===== config.mk =====
export PLATFORM = asap7
export DESIGN_NAME = dual_grant_sequencer
export DESIGN_NICKNAME = d
export VERILOG_FILES = /design/src/rtl/dual_grant_sequencer.sv
export SDC_FILE = /design/constraint.sdc
export NUM_CORES = 1
export LEC_CHECK = 0
export BUFFER_PORTS_ARGS = -buffer_cell BUFx2_ASAP7_75t_R
export CAP_MARGIN = 20
export CORE_ASPECT_RATIO = 1.25
export CORE_MARGIN = 1
export CORE_UTILIZATION = 25
export CORNER = BC
export DETAILED_ROUTE_END_ITERATION = 7
export PLACE_DENSITY = 0.46
export SLEW_MARGIN = 15
export SYNTH_ARGS = -nofsm -noshare
export SYNTH_HDL_FRONTEND = slang
export SYNTH_SLANG_ARGS = --single-unit

===== constraint.sdc =====
# times in ps, capacitances in fF
create_clock -name clk -period 525 [get_ports clk]
set_input_delay 26.25 -clock clk [delete_from_list [all_inputs] [get_ports clk]]
set_output_delay 26.25 -clock clk [all_outputs]
set_load 5 [all_outputs]

===== src/rtl/dual_grant_sequencer.sv =====
// Dual-grant sequencer: collects request pulses into a pending vector, takes up
// to two indices per batch from an external dual priority encoder, and issues
// them one at a time over a valid/ready grant channel.
module dual_grant_sequencer #(
  parameter int unsigned NREQ  = 12,
  parameter int unsigned CNT_W = 8
) (
  input  logic             clk,
  input  logic             rst,
  input  logic [NREQ-1:0]  req_in,
  output logic [NREQ-1:0]  pending,
  input  logic [3:0]       first,
  input  logic [3:0]       second,
  output logic             grant_valid,
  input  logic             grant_ready,
  output logic [3:0]       grant_id,
  output logic [CNT_W-1:0] grant_count
);

  typedef enum logic [1:0] {
    StIdle  = 2'd0,
    StSendA = 2'd1,
    StSendB = 2'd2
  } state_e;

  state_e            r_state;
  state_e            w_state_next;
  logic [NREQ-1:0]   r_pending;
  logic [NREQ-1:0]   w_pending_next;
  logic [NREQ-1:0]   w_clear;
  logic [3:0]        r_slot_a;
  logic [3:0]        w_slot_a_next;
  logic [3:0]        r_slot_b;
  logic [3:0]        w_slot_b_next;
  logic              r_slot_b_v;
  logic              w_slot_b_v_next;
  logic [CNT_W-1:0]  r_grant_count;
  logic              w_first_hit;
  logic              w_second_hit;
  logic              w_fv;
  logic              w_sv;
  logic              w_grant_valid;
  logic [3:0]        w_grant_id;

  // Qualify encoder outputs against the registered pending vector; an index
  // outside 0..NREQ-1 never matches, so empty-vector encodings are ignored.
  always_comb begin
    w_first_hit  = 1'b0;
    w_second_hit = 1'b0;
    for (int i = 0; i < NREQ; i++) begin
      if (first == 4'(i) && r_pending[i]) w_first_hit = 1'b1;
      if (second == 4'(i) && r_pending[i]) w_second_hit = 1'b1;
    end
    w_fv = w_first_hit;
    w_sv = w_fv && w_second_hit && (second != first);
  end

  // Next-state, slot loading, pending clear mask and grant outputs.
  always_comb begin
    w_state_next    = r_state;
    w_slot_a_next   = r_slot_a;
    w_slot_b_next   = r_slot_b;
    w_slot_b_v_next = r_slot_b_v;
    w_clear         = '0;
    w_grant_valid   = 1'b0;
    w_grant_id      = 4'd0;
    unique case (r_state)
      StIdle: begin
        if (w_fv) begin
          w_slot_a_next   = first;
          w_slot_b_next   = second;
          w_slot_b_v_next = w_sv;
          for (int i = 0; i < NREQ; i++) begin
            if (first == 4'(i)) w_clear[i] = 1'b1;
            if (w_sv && second == 4'(i)) w_clear[i] = 1'b1;
          end
          w_state_next = StSendA;
        end
      end
      StSendA: begin
        w_grant_valid = 1'b1;
        w_grant_id    = r_slot_a;
        if (grant_ready) w_state_next = r_slot_b_v ? StSendB : StIdle;
      end
      StSendB: begin
        w_grant_valid = 1'b1;
        w_grant_id    = r_slot_b;
        if (grant_ready) w_state_next = StIdle;
      end
      default: w_state_next = StIdle;
    endcase
    // A fresh request on the clearing edge wins over the clear.
    w_pending_next = (r_pending & ~w_clear) | req_in;
  end

  // State, slot, pending and acceptance-counter registers.
  always_ff @(posedge clk or posedge rst) begin
    if (rst) begin
      r_state       <= StIdle;
      r_pending     <= '0;
      r_slot_a      <= 4'd0;
      r_slot_b      <= 4'd0;
      r_slot_b_v    <= 1'b0;
      r_grant_count <= '0;
    end else begin
      r_state    <= w_state_next;
      r_pending  <= w_pending_next;
      r_slot_a   <= w_slot_a_next;
      r_slot_b   <= w_slot_b_next;
      r_slot_b_v <= w_slot_b_v_next;
      if (w_grant_valid && grant_ready) r_grant_count <= r_grant_count + CNT_W'(1);
    end
  end

  assign pending     = r_pending;
  assign grant_valid = w_grant_valid;
  assign grant_id    = w_grant_id;
  assign grant_count = r_grant_count;

endmodule


==> results of run 1 <==
[stage by stage]
stage / hold WS, ps / total power [mW] / instance area [sq um] / cells / setup slack [ps]
after floorplan: 21.6 / 0.335 / 31.7 / 260 / 297
final: 3.56 / 0.450 / 37.8 / 402 / 286
after detailed placement: 37.4 / 0.373 / 36.1 / 384 / 279
after global routing: 2.71 / 0.466 / 37.8 / 402 / 279
after CTS: 3.91 / 0.454 / 37.8 / 402 / 285
after global placement: 37.6 / 0.373 / 36.1 / 384 / 281
[sequential cells by signal, indices dropped and copies added (netlist names)]
signal,count
pending,12
grant_count,8
r_slot_a,4
r_slot_b,4
r_state,2
r_slot_b_v,1
[what timing repair did]
item,4_1_cts,5_1_grt
resized for setup,0,0
setup buffers,0,0
hold buffers,10,0
hold endpoints to repair,10,0
[metal layers]
layer  vias up  share of wire  track usage
M7           -              0            0
M6           0              0            0
M5           0          0.037       0.0174
M2        1346           0.39        0.125
M4          28          0.077       0.0190
M3         114           0.49        0.111
M1         919              -            -
[worst reg2reg max path: cells and delay by family (launching register included)]
| family | cells | stage delay, ps |
|---|---|---|
| xor gates and xnor gates | 2 | 46 |
| DFF | 1 | 61 |
| and+or+nand+nor | 5 | 120 |
[worst max-delay path by stage]
| stage | from | to | depth (start not counted) |
|---|---|---|---|
| 2_1_floorplan | r_state[0] | grant_count[7] | 7 |
| 4_1_cts | r_state[0] | grant_count[7] | 7 |
| 6_report | r_state[0] | grant_count[7] | 7 |
| 5_1_grt | r_state[0] | grant_count[7] | 7 |
| 3_5_place_dp | first[1] | pending[1] | 8 |
| 3_3_place_gp | first[1] | pending[2] | 8 |
[power by group]
part	total, mW	internal (mW)	switching, mW
clock	0.0787	0.0450	0.0336
combinational	0.214	0.0931	0.121
sequential	0.157	0.129	0.0280
[cells in the mapped netlist (all sizes together)]
library cell  count  share of area
AND2              4          0.012
OR3              31          0.089
BUF              13          0.053
TIEHI             1         0.0014
AO21             20          0.058
OR2               3         0.0086
DFFASRHQN        31           0.39
OA22              3          0.014
NAND2            21          0.061
AOI21             1         0.0038
INV              35          0.054
OAI21             4          0.015
OA211             3          0.012
XNOR2            10          0.053
OAI22             4          0.019
NOR2              2         0.0058
OR5               9          0.035
OR4               9          0.030
OA21             23          0.077
AND4              3          0.011
[area by class of cell]
type | count | share of cell area
flip-flops and latches | 31 | 0.311
tie cells | 31 | 0.0359
clock inverters | 1 | 0.00193
clock buffers | 7 | 0.0243
repair buffers | 57 | 0.110
inverters | 35 | 0.0432
multi-input cells | 150 | 0.405
well taps | 90 | 0.0694
[logic make-up (layout without fill, tap and decap cells)]
logic type	Yosys count	after routing	share of synthesized area
AO/OA/AOI/OAI	58	58	0.200
XOR/XNOR	10	10	0.0533
buffers and inverters	48	100	0.107
flip-flops	31	31	0.387
other	1	31	0.00144
AND/OR/NAND/NOR	82	82	0.251
==> results.json, run 1 <==
{
  "cp_slowest_stage_delay_ps": 61,
  "grt_first_pass_wirelength_microns": 1190,
  "path_clk_slew_ps": 17,
  "dp_hpwl_microns": 581,
  "path_class": "reg2reg",
  "synth.distinct_cells": 30,
  "drt_pass1_iterations": 2,
  "worstHoldPathCells": 3,
  "clk_path_buf_depth": 2,
  "clock-root-buffer": "BUFx4",
  "cp_cell_sequence": "XNOR2x1 -> OR3x1 -> OR3x1 -> OR3x1 -> OR2x2 -> NOR2x1 -> XNOR2x2",
  "rr_startpoint": "r_state[0]",
  "routabilityCongestion": 0.523,
  "crit_path_end_kind": "flop",
  "finalClockSkew_ps": 2.48,
  "grt.total_usage": 0.0558,
  "dieArea_sq_um": 170,
  "fin_nets": 334,
  "tightest_slew_ps": 199,
  "h-tree-depth": 2,
  "std_cell_rows": 45,
  "cts_tree": "built",
  "ys_seq_area_frac": 0.387,
  "initialDrtViolationCount": 48,
  "areaGrowthSynthToFinish_pct": 24.7,
  "synth_warnings": 1,
  "fmax_ghz": 4.18,
  "r2r_cells": 7,
  "routed_via_density": 5.99,
  "route.detailed.drc": 0,
  "m4_length_microns": 59,
  "drive_above_1_share": 0.372,
  "cp.required_ps": 553,
  "antenna_left": 0,
  "hp-class": "in2reg",
  "num_vias": 2407,
  "cp_common_cell": "OR3x1",
  "fin_crit_ps": 239,
  "core_sq_um": 119,
  "cts_buffers": 5,
  "clk_latency_ps": 41,
  "crit_fanout": 5,
  "synth_cells": 230,
  "finalSetupTns_ps": 0,
  "hold-path-endpoint": "r_state[1]",
  "start_util": 0.255,
  "max-vdd-ir-drop_mv": 3.63,
  "gr-total-overflow": 0,
  "synth-seq-cells": 31,
  "wl_per_cell_microns": 1.91,
  "cp_num_buf_inv": 0,
  "syn_area_per_cell_sq_um": 0.132,
  "routed_wl_microns": 767,
  "boundaryPins": 48,
  "register_area_sq_um": 11.8,
  "syn_area_sq_um": 30.3,
  "wl_m2_microns": 301,
  "multiInputGateArea_sq_um": 15.3,
  "status": "completed",
  "die_x_microns": 11.9,
  "layout_commonest_cell": "BUFx2",
  "p_per_area_nw_per_um2": 11900,
  "start_kind": "flop",
  "setup_violations": 0,
  "final_cell_mix": "57 x BUFx2, 31 x INVx1, 31 x OR3x1, 31 x DFFASRHQNx1, 31 x TIEHIx1",
  "ff2ff_setup_slack_ps": 286,
  "nFillCells": 603,
  "leakagePower_nw": 20.7,
  "cts_sinks": 31,
  "diodes": 0,
  "critical_path_arrival_ps": 267,
  "timing.rr.end": "grant_count[7]",
  "relSlewSlack": 0.377,
  "hp-start": "grant_ready",
  "slowest_stage": "DFFASRHQNx1",
  "finalHoldViolCount": 0,
  "portBuffers": 47,
  "final.period_utilization": 0.455,
  "grt_max_degree": 32,
  "rsz0062_at_grt": "no",
  "crit_family": "simple AND/OR/NAND/NOR gates",
  "dieHeight_microns": 14.3,
  "wl_m3_microns": 377,
  "post-route-util": 0.318,
  "drv_slew": 0,
  "grt_pass1_vias": 2299,
  "maxCapViolCount": 0
}
Power figures use the tool's default switching activity.
==> inputs of run 2 (changes only) <==
--- a/config.mk
+++ b/config.mk
@@ -12,7 +12,7 @@
 export CORE_UTILIZATION = 25
 export CORNER = BC
 export DETAILED_ROUTE_END_ITERATION = 7
-export PLACE_DENSITY = 0.46
+export PLACE_DENSITY = 0.48
 export SLEW_MARGIN = 15
 export SYNTH_ARGS = -nofsm -noshare
 export SYNTH_HDL_FRONTEND = slang
==> constraint.sdc (replaced) <==
# times in ps, capacitances in fF
create_clock -name clk -period 208 [get_ports clk]
set_input_delay 10.4 -clock clk [delete_from_list [all_inputs] [get_ports clk]]
set_output_delay 10.4 -clock clk [all_outputs]
set_load 5 [all_outputs]
==> run 2 against run 1 <==
Effect of this change: via count rose by 7.9%; core utilization grew 3.6 points; critical path type unchanged; count of clock-buffer cells in the layout unchanged.
==> results.json, run 2 (synthesis gave the netlist of run 1 again) <==
{
  "status": "completed",
  "die_x_microns": 11.9,
  "gr-total-overflow": 0,
  "fmax_ghz": 4.83,
  "antenna_left": 0,
  "path_class": "reg2reg",
  "rsz0062_at_grt": "yes",
  "dp_hpwl_microns": 599,
  "dieArea_sq_um": 170,
  "dp.cells": 408,
  "portBuffers": 47,
  "final_cell_mix": "75 x BUFx2, 31 x OR3x1, 31 x DFFASRHQNx1, 31 x TIEHIx1, 29 x INVx1",
  "std_cell_rows": 45,
  "ff2ff_setup_slack_ps": 1,
  "grt_first_pass_wirelength_microns": 1210,
  "cts_sinks": 31,
  "largest_register_ffs": 12,
  "critical_path_arrival_ps": 235,
  "p_per_area_nw_per_um2": 28800,
  "routabilityCongestion": 0.522,
  "max-vdd-ir-drop_mv": 10.3,
  "routed_wl_microns": 789,
  "fin_crit_ps": 207,
  "clk_path_buf_depth": 2,
  "initialDrtViolationCount": 44,
  "cp.required_ps": 236,
  "slowest_stage": "DFFASRHQNx1",
  "grt.total_usage": 0.0560,
  "cts_tree": "built",
  "path_clk_slew_ps": 17,
  "finalHoldViolCount": 0,
  "crit_path_end_kind": "flop",
  "maxCapViolCount": 0,
  "clk_latency_ps": 41,
  "cp_cell_sequence": "XNOR2x1 -> OR3x1 -> OR3x1 -> OR3x1 -> OR2x2 -> NOR2x1 -> XNOR2x2",
  "drive_above_1_share": 0.465,
  "finalClockSkew_ps": 2.70,
  "routed_via_density": 5.76,
  "setup_violations": 0,
  "layout_commonest_cell": "BUFx2",
  "cp_common_cell": "OR3x1",
  "finalSetupTns_ps": 0,
  "start_kind": "flop",
  "wl_per_cell_microns": 1.75,
  "relSlewSlack": 0.772,
  "h-tree-depth": 2,
  "hp-class": "in2reg",
  "leakagePower_nw": 24.7,
  "fin_nets": 383,
  "diodes": 0,
  "cts_buffers": 5,
  "route.detailed.drc": 0,
  "grt_max_degree": 32,
  "grt_pass1_vias": 2461,
  "core_sq_um": 119,
  "clock-root-buffer": "BUFx4",
  "tightest_slew_ps": 73.1,
  "final.period_utilization": 0.994,
  "boundaryPins": 48,
  "crit_fanout": 3,
  "num_vias": 2596,
  "areaGrowthSynthToFinish_pct": 38.9,
  "layout.cells.non_filler": 451,
  "power_mw": 1.21,
  "cp_slowest_stage_delay_ps": 48,
  "drv_slew": 0,
  "drt_pass1_iterations": 2,
  "dieHeight_microns": 14.3,
  "start_util": 0.255
}
-- run 2: changes by cell type in the layout (fill, tap and decap cells not counted), sizes merged --
cell | before | now
AO21 | 20 | 21
BUF | 64 | 112
-- run 2: where the power goes --
part	switching, mW	internal, mW	leakage [nW]
Clock	0.0867	0.114	0.810
Sequential	0.0629	0.325	3.84
Combinational	0.331	0.295	20.1
-- run 2: layout make-up --
type                            count  area (sq um)
Clock inverter                      1        0.0729
Timing Repair Buffer              105          8.27
Sequential cell                    31          11.8
Inverter                           35          1.66
Fill cell                         662          76.6
Clock buffer                        7         0.919
Tie cell                           31          1.36
Multi-Input combinational cell    151          15.5
Tap cell                           90          2.62
-- run 2: timing repair --
item,CTS,global route
hold endpoints to repair,50,0
pin swaps,1,5
endpoints found under the setup margin,8,14
resized for setup,0,6
setup buffers,0,5
cloned,0,2
hold buffers,28,0
-- run 2: per-layer routing --
layer,track usage,wire [microns],share of wire
M2,0.114,293,0.37
M3,0.122,420,0.53
M4,0.0195,53,0.067
M5,0.0143,21,0.027
M6,0,0,0
M7,0,0,0
-- run 2: worst paths after layout --
check,startpoint,cells past startpoint,end
max,r_state[0],7,grant_count[7]
min,grant_ready,4,r_state[0]
max reg2reg,r_state[0],7,grant_count[7]
min reg2reg,r_slot_b_v,2,r_state[1]
max in group asynchronous,rst,4,pending[4]
min in group asynchronous,rst,4,r_slot_a[3]
-- run 2: metrics by stage --
step           hold WS [ps]  utilization  instance area [sq um]  setup WS (ps)
6_report             0.0911        0.355                   42.1           1.16
3_5_place_dp           21.5        0.323                   38.3           2.13
5_1_grt               0.638        0.355                   42.1          -6.33
2_1_floorplan          5.70            -                   31.7          -18.4
3_3_place_gp           21.9        0.323                   38.3           1.75
4_1_cts               0.151        0.348                   41.4          0.311
-- run 2: critical path: cells and delay by family (launching register included) --
family	cells	cell delay [ps]
XOR/XNOR	2	42
flip-flops	1	48
AND/OR/NAND/NOR	5	102
==> inputs of run 3 (changes only) <==
--- a/config.mk
+++ b/config.mk
@@ -12,7 +12,7 @@
 export CORE_UTILIZATION = 25
 export CORNER = BC
 export DETAILED_ROUTE_END_ITERATION = 7
-export PLACE_DENSITY = 0.48
+export REMOVE_ABC_BUFFERS = 1
 export SLEW_MARGIN = 15
 export SYNTH_ARGS = -nofsm -noshare
 export SYNTH_HDL_FRONTEND = slang
==> run 3 against run 2 <==
Effect of this change: combinational power is 3% lower; cell count fell by 0.67%; wire length increased by 0.38%; cell area shrank 0.97%; core utilization down 0.34 points; count of clock-buffer cells in the layout unchanged; global-route usage is 0.16 points higher; worst setup slack better by 2.1 ps; via count increased by 1.7%; critical endpoint unchanged; largest power group unchanged.
==> results.json, run 3 (synthesis gave the netlist of run 1 again) <==
{
  "diodes": 0,
  "routed_via_density": 5.90,
  "hp-class": "in2reg",
  "clk_latency_ps": 41,
  "rsz0062_at_grt": "yes",
  "gr-total-overflow": 0,
  "tightest_slew_ps": 73.9,
  "post-route-util": 0.351,
  "start_util": 0.255,
  "wl_per_cell_microns": 1.77,
  "grt_first_pass_wirelength_microns": 1240,
  "die_x_microns": 11.9,
  "crit_fanout": 3,
  "dp_hpwl_microns": 595,
  "clk_path_buf_depth": 2,
  "dp.cells": 407,
  "finalClockSkew_ps": 2.20,
  "hold_ws_ps": 2.42,
  "routabilityCongestion": 0.569,
  "clock-root-buffer": "BUFx4",
  "pre_cts_slack_ps": -2.25,
  "critical_path_arrival_ps": 233,
  "m4_length_microns": 77,
  "cts_buffers": 5,
  "boundaryPins": 48,
  "route.detailed.drc": 0,
  "finalHoldViolCount": 0,
  "layout_commonest_cell": "BUFx2",
  "final_cell_mix": "78 x BUFx2, 31 x INVx1, 31 x OR3x1, 31 x DFFASRHQNx1, 31 x TIEHIx1",
  "fin_nets": 380,
  "layout.cells.non_filler": 448,
  "dieHeight_microns": 14.3,
  "core_sq_um": 119,
  "fmax_ghz": 4.88,
  "wl_m3_microns": 425,
  "wl_m2_microns": 263,
  "crit_path_end_kind": "flop",
  "cts_sinks": 31,
  "grt.total_usage": 0.0576,
  "setup_violations": 0,
  "worst_slack_ps": 3.29,
  "drv_slew": 0,
  "max-vdd-ir-drop_mv": 7.14,
  "std_cell_rows": 45,
  "finalSetupTns_ps": 0,
  "routed_wl_microns": 792,
  "largest_register_ffs": 12,
  "areaGrowthSynthToFinish_pct": 37.5,
  "path_clk_slew_ps": 16,
  "drt_pass1_iterations": 3,
  "fin_crit_ps": 205,
  "final.period_utilization": 0.984,
  "nFillCells": 569,
  "antenna_left": 0,
  "path_class": "reg2reg",
  "start_kind": "flop",
  "leakagePower_nw": 24.0,
  "initialDrtViolationCount": 58,
  "drive_above_1_share": 0.453,
  "status": "completed",
  "dieArea_sq_um": 170,
  "cp.required_ps": 236,
  "relSlewSlack": 0.769,
  "grt_pass1_vias": 2560,
  "ff2ff_setup_slack_ps": 3,
  "cts_tree": "built",
  "portBuffers": 47,
  "maxCapViolCount": 0,
  "p_per_area_nw_per_um2": 28700,
  "num_vias": 2641,
  "h-tree-depth": 2,
  "grt_max_degree": 32
}
==> run 3: cell count changes in the layout (fill, tap and decap cells not counted) <==
cell	delta
BUFx3	-5
BUFx2	+3
INVx1	+2
INVx2	-2
AO21x1	+1
AO21x2	-1
BUFx6f	-1
==> run 3: worst max-delay path, cell delays in order, from the launching register on <==
cell and delay (ps):
DFFASRHQNx1 49, XNOR2x1 20, OR3x1 24, OR3x1 23
OR3x1 25, OR2x2 20, NOR2x1 8, XNOR2x2 21
==> run 3: what timing repair did <==
item,in CTS,in global routing
cloned,0,1
pin swaps,1,13
endpoints found under the hold margin,52,0
endpoints found under the setup margin,1,13
setup buffers,0,1
hold buffers,31,0
resized for setup,0,2
==> run 3: layer usage <==
metal,vias up,share of wire,track usage
M2,1431,0.33,0.117
M5,0,0.032,0.0153
M4,32,0.097,0.0200
M6,0,0,0
M1,1013,-,-
M7,-,0,0
M3,165,0.54,0.125
==> run 3: cell type report <==
| class | count | area [sq um] | share of cell area |
|---|---|---|---|
| multi-input combinational | 151 | 15.5 | 0.371 |
| clock inverter | 1 | 0.0729 | 0.00175 |
| sequential | 31 | 11.8 | 0.282 |
| timing repair buffer | 102 | 7.90 | 0.189 |
| inverter | 35 | 1.63 | 0.0391 |
| tie | 31 | 1.36 | 0.0325 |
| clock buffer | 7 | 0.919 | 0.0220 |
| tap | 90 | 2.62 | 0.0629 |
==> run 3: path summary, 6_finish.rpt <==
check / start / endpoint / cells past startpoint
setup / recovery: r_state[0] / grant_count[7] / 7
hold / removal: req_in[6] / pending[6] / 4
setup reg to reg: r_state[0] / grant_count[7] / 7
hold reg to reg: r_slot_b_v / r_state[1] / 2
max in group asynchronous: rst / pending[7] / 4
min in group asynchronous: rst / grant_count[7] / 4
==> run 3: per-stage QoR <==
stage               cell area [sq um]  power [mW]
floorplan                        30.0       0.813
global placement                 38.2       0.983
detailed placement               38.2       0.989
CTS                              41.5        1.20
global route                     41.7        1.24
finish                           41.7        1.20
==> run 3: power by group <==
part	switching, mW	leakage (nW)	internal, mW	total [mW]
clock network	0.0860	0.810	0.114	0.200
logic	0.327	19.4	0.281	0.607
registers	0.0650	3.84	0.325	0.390
total	0.478	24.0	0.719	1.20
